===== src/rtl/rto_pkg.sv =====
// Shared types and helpers for the RTOC write arbiter.
// Holds the arbiter FSM encoding and index-width helpers.
package rto_pkg;

    typedef enum logic [1:0] {
        ST_IDLE  = 2'd0,
        ST_BURST = 2'd1,
        ST_FLUSH = 2'd2
    } arb_state_t;

    // Width needed to index n requesters (never below 1 bit).
    function automatic int idx_width(input int n);
        return (n <= 2) ? 1 : $clog2(n);
    endfunction

    // Modulo-n increment of a requester index.
    function automatic int wrap_inc(input int i, input int n);
        return (i >= n - 1) ? 0 : i + 1;
    endfunction

endpackage


===== src/rtl/rr_priority_select.sv =====
// Round-robin priority search over a valid vector.
// Returns the first set bit at or after ptr, wrapping around.
module rr_priority_select
    import rto_pkg::*;
#(
    parameter int NUM_REQ = 4,
    parameter int IW      = idx_width(NUM_REQ)
) (
    input  logic [NUM_REQ-1:0] valid,
    input  logic [IW-1:0]      ptr,
    output logic [IW-1:0]      index,
    output logic               found
);

    int cand;

    // Walk the ring starting at ptr; keep the first valid hit.
    always_comb begin
        index = '0;
        found = 1'b0;
        cand  = 0;
        for (int i = 0; i < NUM_REQ; i++) begin
            cand = (int'(ptr) + i) % NUM_REQ;
            if (!found && valid[cand[IW-1:0]]) begin
                found = 1'b1;
                index = cand[IW-1:0];
            end
        end
    end

endmodule


===== src/rtl/rto_write_arbiter.sv =====
// Burst-oriented round-robin arbiter for the RTOC_Core FIFO write port.
// An owner keeps the port until its last entry or until flush aborts it.
module rto_write_arbiter
    import rto_pkg::*;
#(
    parameter int NUM_REQ    = 4,
    parameter int DATA_WIDTH = 128,
    parameter int CNT_WIDTH  = 16
) (
    input  logic                                clk,
    input  logic                                reset,
    input  logic                                flush,
    input  logic [NUM_REQ-1:0]                  req_valid,
    input  logic [NUM_REQ-1:0]                  req_last,
    input  logic [NUM_REQ-1:0][DATA_WIDTH-1:0]  req_data,
    output logic [NUM_REQ-1:0]                  req_ready,
    output logic                                fifo_write,
    output logic [DATA_WIDTH-1:0]               fifo_din,
    input  logic                                fifo_full,
    output logic [idx_width(NUM_REQ)-1:0]       grant_id,
    output logic                                busy,
    output logic [NUM_REQ-1:0][CNT_WIDTH-1:0]   accept_cnt,
    output logic                                abort_pulse
);

    localparam int IW = idx_width(NUM_REQ);

    arb_state_t    state;
    logic [IW-1:0] rr_ptr;
    logic [IW-1:0] sel_idx;
    logic          sel_found;
    logic [IW-1:0] grant_nxt;
    logic          xfer;

    rr_priority_select #(
        .NUM_REQ (NUM_REQ),
        .IW      (IW)
    ) u_sel (
        .valid (req_valid),
        .ptr   (rr_ptr),
        .index (sel_idx),
        .found (sel_found)
    );

    assign grant_nxt = IW'(wrap_inc(int'(grant_id), NUM_REQ));

    // Owner handshake: open only in BURST, closed by full or flush.
    always_comb begin
        req_ready = '0;
        if (state == ST_BURST && !fifo_full && !flush) begin
            req_ready[grant_id] = 1'b1;
        end
        xfer       = req_valid[grant_id] && req_ready[grant_id];
        fifo_write = xfer;
        fifo_din   = req_data[grant_id];
    end

    // Arbitration FSM with registered grant, busy, pointer and counters.
    always_ff @(posedge clk or posedge reset) begin
        if (reset) begin
            state       <= ST_IDLE;
            rr_ptr      <= '0;
            grant_id    <= '0;
            busy        <= 1'b0;
            abort_pulse <= 1'b0;
            accept_cnt  <= '0;
        end else begin
            abort_pulse <= 1'b0;
            if (xfer) begin
                accept_cnt[grant_id] <= accept_cnt[grant_id] + 1'b1;
            end
            unique case (state)
                ST_IDLE: begin
                    if (flush) begin
                        state <= ST_FLUSH;
                    end else if (sel_found) begin
                        grant_id <= sel_idx;
                        busy     <= 1'b1;
                        state    <= ST_BURST;
                    end
                end
                ST_BURST: begin
                    if (flush) begin
                        abort_pulse <= 1'b1;
                        rr_ptr      <= grant_nxt;
                        busy        <= 1'b0;
                        state       <= ST_FLUSH;
                    end else if (xfer && req_last[grant_id]) begin
                        rr_ptr <= grant_nxt;
                        busy   <= 1'b0;
                        state  <= ST_IDLE;
                    end
                end
                ST_FLUSH: begin
                    if (!flush) begin
                        state <= ST_IDLE;
                    end
                end
                default: begin
                    busy  <= 1'b0;
                    state <= ST_IDLE;
                end
            endcase
        end
    end

endmodule


===== config.mk =====
export PLATFORM = ihp-sg13g2
export DESIGN_NAME = rto_write_arbiter
export DESIGN_NICKNAME = d
export VERILOG_FILES = /design/src/rtl/rto_pkg.sv /design/src/rtl/rr_priority_select.sv /design/src/rtl/rto_write_arbiter.sv
export SDC_FILE = /design/constraint.sdc
export NUM_CORES = 1
export LEC_CHECK = 0
export BUFFER_PORTS_ARGS = -buffer_cell sg13g2_buf_2
export CAP_MARGIN = 20
export CELL_PAD_IN_SITES_DETAIL_PLACEMENT = 2
export CELL_PAD_IN_SITES_GLOBAL_PLACEMENT = 2
export CORE_ASPECT_RATIO = 1.5
export CORE_UTILIZATION = 20
export DETAILED_ROUTE_END_ITERATION = 10
export GPL_TIMING_DRIVEN = 1
export HOLD_SLACK_MARGIN = 0.05
export PLACE_DENSITY_LB_ADDON = 0.1
export RECOVER_POWER = 25
export SYNTH_ARGS = -nofsm -noshare
export SYNTH_HDL_FRONTEND = slang
export SYNTH_SLANG_ARGS = --single-unit

===== constraint.sdc =====
create_clock -name clk -period 1.7 [get_ports clk]
set_clock_uncertainty 0.1 [all_clocks]
set_input_delay 0.255 -clock clk [delete_from_list [all_inputs] [get_ports clk]]
set_output_delay 0.255 -clock clk [all_outputs]
set_load 0.005 [all_outputs]

==> impl_metrics.toml, run 1 <==
[sta]
worst_slew_pin_slew_ns = 0.3966
setup_violations = 0
period_share_pct = 97.27
period_minus_slack_ns = 1.654
finalHoldViolations = 0
max_freq_ghz = 0.6047
maxSlewHeadroom_pct = 84.18
fin_tns_setup_ns = 0
drv_slew = 0
rsz0062_at_grt = "true"
drv_fanout = 1

[grt]
antenna_found_initial = 3
grt_pass1_vias = 8726
grt_max_degree = 17
overflow = 0
grt_usage_pct = 13.22
grt_first_pass_wirelength_microns = 100900

[clocking]
cts_made_buffers = 17
cts_tree = "done"
cts_sinks = 72
clock_path_buffers = 2
h-tree-depth = 4
clkTransAtPathRegs_ns = 0.02
cts_root_buf = "buf_16"
insertion_delay_ns = 0.23
postCtsHoldBufs = 0

[layout]
multi_input_area_sq_um = 7490
design_area_sq_um = 20260
stdcell_count = 1313
areaGrowthSynthToFinish_pct = 75.09
seqCellArea_sq_um = 3529
fillCellCount = 3906
drive_gt1_share_pct = 63.36
fin_nets = 1828

[synthesis]
avgSynthCellArea_sq_um = 23.66
synth_flop_cell = "dfrbpq_1"
ys_ff_latch = 72
synth_cell_types = 27
synth_commonest_cells = "mux4_1, dfrbpq_1, nand2_1"
yosysSeqAreaShare_pct = 30.49
synth_area_leaders = "mux4_1, dfrbpq_1, o21ai_1"
yosys.cell_count.top_type = "mux4_1"
synth_top_area_share_pct = 48.09
yosysTopAreaCell = "mux4_1"
yosys_warnings = 1
synth.net_count = 1013
synth_area_sq_um = 11570
synth_cells = 489

[floorplanning]
dieArea_sq_um = 76250
start_util_pct = 20.30
rows = 77
die_w_microns = 231.4
core-area_sq_um = 57000
nWellTaps = 0
die_h_microns = 329.6
ios = 725

[setup_path]
cp_top_family = "buffers and inverters"
path_cells = "buf_16, mux4_1, nand4_1, buf_4, nor4_2, buf_2, xnor2_1, o21ai_1"
critical_path_class = "reg2reg"
worstPathMaxFanout = 8
start_kind = "register"
rrSetupSlack_ns = 0.05
cp-end-kind = "register"
required_ns = 1.70
cp_num_buf_inv = 3
cpMaxStageDelayCell = "dfrbpq_2"
cp.arrival_ns = 1.66
crit_path_max_incr_delay_ns = 0.22

[detailed_routing]
wl_metal2_microns = 39710
viasPerCell = 6.179
drc = 0
wl_metal3_microns = 36820
drt-total-wl_microns = 79540
via_count = 8113
wl_metal4_microns = 2786
firstDrtPassIters = 5
drt_iter0_drc = 529
wl_per_cell_microns = 60.58
ant_nets = 0

[pwr]
power.total_uw = 12190
max-vdd-ir-drop_uv = 9537
power_density_nw_per_um2 = 601.9
p_leak_uw = 2.420

[hold_path]
hold_path_class = "reg2reg"

[flow_run]
cap_viol_max_count = 0

[placement]
placed_cells = 1280
dp_hpwl_microns = 73180
numPortBuffers = 724
routabilityCongestion = 0.7550
placed_area_sq_um = 18910

[run_status]
status = "finished, violations left"
violations = "fanout limit"
[through the flow]
stage	hold WS, ns	utilization (%)	worst slack [ns]
global placement	0.1905	33.17	-0.05189
floorplan	0.1745	-	0.1235
detailed placement	0.1934	33.17	-0.06259
CTS	0.2018	34.99	-0.06012
finish	0.1980	35.54	0.04641
global route	0.2025	35.54	-0.07613
[power by group]
| group | internal (uW) | total [uW] | switching [uW] |
|---|---|---|---|
| Combinational | 4840 | 7600 | 2760 |
| Clock | 1450 | 2070 | 617 |
| Sequential | 2440 | 2520 | 76.3 |
| Total | 8730 | 12200 | 3460 |
[final timing paths]
check | start | cells past startpoint | to
min in group asynchronous | reset | 3 | accept_cnt[49]$_DFFE_PP0P_
max in group asynchronous | reset | 4 | accept_cnt[61]$_DFFE_PP0P_
worst max-delay path | grant_id[0]$_DFFE_PP0P_ | 8 | accept_cnt[31]$_DFFE_PP0P_
worst min-delay path | accept_cnt[3]$_DFFE_PP0P_ | 2 | accept_cnt[3]$_DFFE_PP0P_
worst max register to register | grant_id[0]$_DFFE_PP0P_ | 8 | accept_cnt[31]$_DFFE_PP0P_
worst min register to register | accept_cnt[3]$_DFFE_PP0P_ | 2 | accept_cnt[3]$_DFFE_PP0P_
[cells by family after synthesis]
group | synth area share, %
AND/OR/NAND/NOR | 7.920
XOR/XNOR | 2.008
multiplexers | 48.56
flip-flops | 30.49
AO/OA/AOI/OAI | 5.850
buffers and inverters | 5.176
[state kept, by name, summed over array words and instances (netlist names)]
| register | cells |
|---|---|
| abort_pulse | 1 |
| accept_cnt | 64 |
| busy | 1 |
| grant_id | 2 |
| rr_ptr | 2 |
| state | 2 |
[area by class of cell]
type	count	share of cell area (%)
Inverter	12	0.3225
Multi-Input combinational cell	348	36.98
Antenna cell	3	0.08062
Clock buffer	17	3.807
Sequential cell	72	17.42
Clock inverter	8	0.2150
Timing Repair Buffer	853	41.18
[cell usage in the layout, fill, tap and decap left out, types with 13 or more instances in the layout]
cell / Yosys / final
buf_1: 36 / 51
buf_16: 1 / 20
buf_2: 15 / 743
buf_4: 3 / 25
buf_8: 2 / 31
dfrbpq_1: 72 / 71
inv_1: 12 / 20
mux4_1: 146 / 146
nand2_1: 70 / 69
o21ai_1: 67 / 67
xnor2_1: 13 / 13
[layer usage]
metal   vias up  part of all wire [%]  track usage [%]
Metal5        -                  0.29           0.2165
Metal4        8                   3.5            1.657
Metal3      159                    46            21.65
Metal2     4092                    50            30.42
Metal1     3854                     -                -
[worst min-delay path, stage by stage (launching register included)]
cell and delay (ns):
dfrbpq_1 0.18, nand2_1 0.04, o21ai_1 0.04
[what timing repair did]
item	in CTS	in global routing
gates resized for setup	49	43
pin swaps	2	19
endpoints found under the setup margin	133	137
setup buffers	1	4
Note: power is estimated with default switching activity, not from simulation.
==> run 2, diff against run 1 <==
- SYNTH_HIERARCHICAL: default -> 1
==> run 2 against run 1 <==
  * The flow still finishes with violations (fanout limit)
  * Clock power barely moved
  * Worst hold slack got worse by 0.061 ns
  * Critical path depth did not move
  * Die area rose by 0.12%
  * Sequential power barely moved
  * Fmax rose by 1.9%
  * Routed wire length fell by 2.5%
  * Area after synthesis rose by 0.14%
  * Critical endpoint is now accept_cnt[61]$_DFFE_PP0P_
  * Highest routed layer unchanged
==> impl_metrics.toml, run 2 <==
[synthesis]
synth_cells = 488
yosys.cell_count.top_type = "mux4_1"
yosysSeqAreaShare_pct = 30.45
avgSynthCellArea_sq_um = 23.74
yosysTopAreaCell = "mux4_1"
synth_area_leaders = "mux4_1, dfrbpq_1, o21ai_1"
synth_top_area_share_pct = 48.02
yosys_warnings = 4
synth.net_count = 1012
synth_cell_types = 27
synth_area_sq_um = 11580
synth_commonest_cells = "mux4_1, dfrbpq_1, nand2_1"
synth_flop_cell = "dfrbpq_1"
ys_ff_latch = 72

[clocking]
clock_path_buffers = 2
clkTransAtPathRegs_ns = 0.02
cts_made_buffers = 17
insertion_delay_ns = 0.22
cts_sinks = 72
h-tree-depth = 4
cts_root_buf = "buf_16"
cts_tree = "done"

[setup_path]
crit_path_max_incr_delay_ns = 0.26
required_ns = 1.70
path_cells = "buf_8, mux4_1, nand4_1, buf_2, nor4_2, xnor2_1, buf_2, o21ai_1"
crit_start = "grant_id[0]$_DFFE_PP0P_"
cp_top_family = "buffers and inverters"
critical_path_class = "reg2reg"
worstReg2RegStart = "grant_id[0]$_DFFE_PP0P_"
start_kind = "register"
cp_num_buf_inv = 3
cpMaxStageDelayCell = "mux4_1"
worstPathMaxFanout = 7
cp_common_cell = "buf_2"
cp.arrival_ns = 1.62
cp-end-kind = "register"

[run_status]
status = "finished, violations left"
violations = "fanout limit"

[grt]
grt_busiest_layer = "Metal2"
use_metal4_pct = 0.2124
antenna_found_initial = 0
grt_use_metal3_pct = 22.10
grt_first_pass_wirelength_microns = 99270
overflow = 0
grtUsagemetal2_pct = 30.16
grt_pass1_vias = 9109
grt_usage_pct = 12.91
grt_max_degree = 17

[hold_path]
worstHoldStart = "flush"
hold_path_class = "in2reg"

[sta]
drv_fanout = 1
rsz0062_at_grt = "true"
setup_violations = 0
max_freq_ghz = 0.6160
period_minus_slack_ns = 1.623
finalHoldViolations = 0
maxSlewHeadroom_pct = 90.56
fin_tns_setup_ns = 0
worst_slew_pin_slew_ns = 0.2366
hold-worst-slack_ns = 0.1368
period_share_pct = 95.50
drv_slew = 0

[detailed_routing]
wl_metal2_microns = 38710
viasPerCell = 6.154
drc = 0
wl_metal4_microns = 1560
wl_per_cell_microns = 58.65
drt-total-wl_microns = 77590
firstDrtPassIters = 4
via_count = 8142
ant_nets = 0
wl_metal3_microns = 37280
drt_iter0_drc = 550

[pwr]
power.total_uw = 12620
p_leak_uw = 2.416
max-vdd-ir-drop_uv = 11490
power_density_nw_per_um2 = 628.1

[placement]
dp_hpwl_microns = 70510
numPortBuffers = 724
routabilityCongestion = 0.7323

[floorplanning]
die_h_microns = 329.8
nWellTaps = 0
start_util_pct = 20.32
rows = 77
dieArea_sq_um = 76340
die_w_microns = 231.5
ios = 725
core-area_sq_um = 57000

[flow_run]
cap_viol_max_count = 0

[layout]
areaGrowthSynthToFinish_pct = 73.45
largest_reg_flops = 64
n_antenna_cell = 0
final_util_pct = 35.25
layout_common_cells = "buf_2, mux4_1, buf_1, dfrbpq_1, nand2_1"
final_common_cell = "buf_2"
drive_gt1_share_pct = 61.22
fillCellCount = 3968
regMostFlops = "accept_cnt"
fin_nets = 1841
## run 2: cell types whose count changed after synthesis, moves of 2 or more
cell	change
a21oi_1	+3
buf_1	-3
mux2_1	+2
nand3b_1	+3
nor3_1	-3
nor4_1	-2
xnor2_1	-2
xor2_1	+2
## run 2: path summary, 6_finish.rpt
kind | to | slack (ns) | cells after the start
min | state[1]$_DFFE_PP0P_ | 0.14 | 3
max reg2reg | accept_cnt[61]$_DFFE_PP0P_ | 0.08 | 8
min in group asynchronous | accept_cnt[48]$_DFFE_PP0P_ | 0.31 | 2
max in group asynchronous | accept_cnt[41]$_DFFE_PP0P_ | 0.63 | 4
max | accept_cnt[61]$_DFFE_PP0P_ | 0.08 | 8
min reg2reg | state[1]$_DFFE_PP0P_ | 0.19 | 1
## run 2: area by class of cell
type	instances	area (sq um)	share of cell area, %
inverter	13	70.76	0.3521
multi-input combinational	348	7503	37.34
clock buffer	17	771.1	3.837
timing repair buffer	865	8176	40.69
sequential	72	3531	17.57
clock inverter	8	43.55	0.2167
## run 2: per-layer routing
layer,up-vias,share of wire [%]
Metal1,3869,-
Metal2,4109,50
Metal3,162,48
Metal4,2,2.0
Metal5,-,0.063
## run 2: where the power goes
group	switching [uW]	total [uW]	internal (uW)
clock	611	2070	1450
sequential	71.0	2520	2450
combinational	3010	8040	5030
total	3690	12600	8930
## run 2: stage by stage
step                      instances  cell area [sq um]  setup slack [ns]
after floorplan                 488              11590           0.09364
after global placement         1274              18730          -0.02049
after detailed placement       1274              18730          -0.03228
after CTS                      1304              19890        -0.0008656
after global routing           1323              20090          -0.03073
final                          1323              20090           0.07655
## run 2: worst reg2reg max path, stage delays in order, from the launching register on
cell      delay, ns
dfrbpq_2       0.21
buf_8          0.10
mux4_1         0.26
nand4_1        0.20
buf_2          0.16
nor4_2         0.16
xnor2_1        0.14
buf_2          0.13
o21ai_1        0.06
## run 2: kinds of logic after synthesis
group	count (synthesis)	synth area share [%]
XOR/XNOR	16	2.005
buffers and inverters	68	5.106
AO/OA/AOI/OAI	75	5.920
multiplexers	151	48.80
flip-flops	72	30.45
AND/OR/NAND/NOR	106	7.721
## run 2: timing repair
item                       CTS  global route
setup endpoints to repair  135           131
setup buffers                5            19
resized for setup           65            16
pin swaps                    3             7
hold buffers                 0             0
==> run 3, diff against run 2 <==
--- a/config.mk
+++ b/config.mk
@@ -6,4 +6,5 @@
 export NUM_CORES = 1
 export LEC_CHECK = 0
+export ABC_AREA = 1
 export BUFFER_PORTS_ARGS = -buffer_cell sg13g2_buf_2
 export CAP_MARGIN = 20
@@ -11,5 +12,5 @@
 export CELL_PAD_IN_SITES_GLOBAL_PLACEMENT = 2
 export CORE_ASPECT_RATIO = 1.5
-export CORE_UTILIZATION = 20
+export CORE_UTILIZATION = 17
 export DETAILED_ROUTE_END_ITERATION = 10
 export GPL_TIMING_DRIVEN = 1
==> constraint.sdc (replaced) <==
create_clock -name clk -period 1.7 [get_ports clk]
set_clock_uncertainty 0.1 [all_clocks]
set_input_delay 0.085 -clock clk [delete_from_list [all_inputs] [get_ports clk]]
set_output_delay 0.085 -clock clk [all_outputs]
set_load 0.005 [all_outputs]
==> run 3 against run 2 <==
  * The run ends with setup timing unresolved
  * Setup slack got worse by 0.37 ns
  * Count of clock-buffer cells in the layout rose by 8
  * Cell area rose by 16%
  * Critical endpoint is now accept_cnt[36]$_DFFE_PP0P_
  * Largest cell class unchanged
  * Highest routed layer unchanged
==> impl_metrics.toml, run 3 <==
[run_status]
status = "finished, violations left"
violations = "setup timing"

[placement]
placed_cells = 1741
placed_area_sq_um = 18690
dp_hpwl_microns = 76110
numPortBuffers = 724
place_ws_ns = -0.4238
routabilityCongestion = 0.6337

[synthesis]
synth_comb_area_leader = "compound AO/OA/AOI/OAI gates"
yosys.cell_count.top_type = "a22oi_1"
yosys_warnings = 4
ys_ff_latch = 72
synth.net_count = 1404
synth_mux_area_share_pct = 0
yosysSeqAreaShare_pct = 32.27
avgSynthCellArea_sq_um = 12.43
yosysTopAreaCell = "dfrbpq_1"
synth_commonest_cells = "a22oi_1, nand2_1, dfrbpq_1"
synth_area_sq_um = 10940
synth-simple-area-share_pct = 23.54
synth_area_leaders = "dfrbpq_1, a22oi_1, nand2_1"
synth_top_area_share_pct = 32.27
synth-xor-area-share_pct = 1.594
synth_flop_cell = "dfrbpq_1"
synth_compound_area_share_pct = 34.58
synth_cells = 880
synth_cell_types = 29

[pwr]
netSwitchingFraction_pct = 37.63
p_seq_share_pct = 19.4
power_density_nw_per_um2 = 763.8
comb_power_share_pct = 64.1
power_switching_uw = 6685
max-vdd-ir-drop_uv = 23010
cellInternalPower_uw = 11080
power_frac_clock_pct = 16.4
p_leak_uw = 2.667
power.total_uw = 17770

[sta]
setup_violations = 54
period_share_pct = 117.3
rsz0062_at_grt = "true"
period_minus_slack_ns = 1.994
finalWorstSetupSlack_ns = -0.2936
drv_slew = 0
worst_slew_pin_slew_ns = 0.2964
max_freq_ghz = 0.5016
drv_fanout = 0
finalHoldViolations = 0
hold-worst-slack_ns = 0.1873
maxSlewHeadroom_pct = 88.18

[setup_path]
cpMaxStageDelayCell = "dfrbpq_2"
path_cells = "buf_8, inv_8, nand2_2, buf_4, nor2b_2, a21oi_2, nand2_2, buf_1, buf_1, buf_1, buf_1, buf_1, buf_1, buf_1, buf_1, buf_2, nand3_1, xor2_1, buf_2, o21ai_1"
crit_start = "grant_id[0]$_DFFE_PP0P_"
worstPathMaxFanout = 6
cp_common_cell = "buf_1"
required_ns = 1.69
cp_top_family = "buffers and inverters"
cp.arrival_ns = 1.98
cp-end-kind = "register"
start_kind = "register"
cp_num_buf_inv = 13
critical_path_class = "reg2reg"
r2r_cells = 20
crit_path_max_incr_delay_ns = 0.20
worstReg2RegStart = "grant_id[0]$_DFFE_PP0P_"
rrSetupSlack_ns = -0.29
r2r_end = "accept_cnt[36]$_DFFE_PP0P_"

[layout]
fin_nets = 2368
final_common_cell = "buf_2"
n_antenna_cell = 0
largest_reg_flops = 64
design_area_sq_um = 23260
drive_gt1_share_pct = 54.86
regMostFlops = "accept_cnt"
areaGrowthSynthToFinish_pct = 112.6
layout_common_cells = "buf_2, a22oi_1, nand2_1, buf_1, dfrbpq_1"
stdcell_count = 1850

[detailed_routing]
drt-total-wl_microns = 87330
via_count = 10970
viasPerCell = 5.928
drc = 0
wl_per_cell_microns = 47.21
ant_nets = 0
firstDrtPassIters = 4
drt_iter0_drc = 684

[hold_path]
hold_path_class = "reg2reg"
holdPathStages = 2
worstHoldStart = "busy$_DFFE_PP0P_"
holdPathEnd = "busy$_DFFE_PP0P_"

[floorplanning]
dieArea_sq_um = 83710
nWellTaps = 0
core-area_sq_um = 63200
die_w_microns = 242.1
ios = 725
die_h_microns = 345.7
start_util_pct = 17.31
rows = 81

[clocking]
h-tree-depth = 4
cts_root_buf = "buf_16"
insertion_delay_ns = 0.23
clock_path_buffers = 3
cts_tree = "done"
cts_sinks = 72
clkTransAtPathRegs_ns = 0.02
cts_made_buffers = 25

[grt]
grt_max_degree = 9
overflow = 0
grt_pass1_vias = 11210
grt_first_pass_wirelength_microns = 112000
grt_usage_pct = 12.67
antenna_found_initial = 0

[flow_run]
cap_viol_max_count = 0
-- run 3: cell count changes after synthesis, sizes merged, moves of 6 or more --
cell   previous run  this run
a21oi             8        54
nor2b             2         8
a22oi             0       275
nand3             7        18
nor2              5        70
buf              55        76
nand2            69       208
mux4            146         0
inv              13        34
o21ai            66        27
-- run 3: per-layer routing --
layer	routed length [microns]	global-route usage, %	part of all wire, %	up-vias
Metal5	412	0.2214	0.47	-
Metal4	3708	0.9201	4.2	24
Metal3	39220	19.94	45	264
Metal2	43990	30.54	50	5423
Metal1	-	-	-	5255
-- run 3: cell families after synthesis --
group                  Yosys count
AO/OA/AOI/OAI                  360
AND/OR/NAND/NOR                326
buffers and inverters          110
flip-flops                      72
XOR/XNOR                        12
-- run 3: worst max-delay path by stage --
stage	slack [ns]	end	cells after the start
after global routing	-0.45	accept_cnt[36]$_DFFE_PP0P_	20
after CTS	-0.17	accept_cnt[63]$_DFFE_PP0P_	16
after floorplan	-0.25	accept_cnt[15]$_DFFE_PP0P_	16
after global placement	-0.39	accept_cnt[53]$_DFFE_PP0P_	15
after detailed placement	-0.42	accept_cnt[53]$_DFFE_PP0P_	15
final	-0.29	accept_cnt[36]$_DFFE_PP0P_	20
-- run 3: repair_timing --
item,in CTS,in global routing
setup buffers,42,44
endpoints found under the hold margin,2,0
endpoints found under the setup margin,197,177
hold buffers,1,0
gates resized for setup,216,186
cloned,0,0
pin swaps,23,41
-- run 3: layout make-up --
class / instances / area [sq um]
clock buffers: 25 / 1134
repair buffers: 1013 / 11420
flip-flops and latches: 72 / 3531
multi-input cells: 698 / 6875
clock inverters: 8 / 43.55
inverters: 34 / 254.0
fillers: 4524 / 39930
-- run 3: worst min-delay path, cell delays in order, from the launching register on --
cell and delay (ns):
dfrbpq_1 0.17, nand2_1 0.04, nand2_1 0.04
-- run 3: power groups by stage --
stage	Combinational [uW]	Clock, uW	Sequential, uW
final	11400	2920	3450
after global routing	12300	3010	3530
after CTS	9770	2920	3460
after detailed placement	8280	0	3470
after global placement	8230	0	3460
after floorplan	3560	0	3370
-- run 3: per-stage QoR --
step	utilization, %	TNS (ns)
floorplan	-	-3.552
global placement	29.58	-35.47
detailed placement	29.58	-42.97
CTS	33.69	-4.443
global route	36.81	-21.59
finish	36.81	-8.159
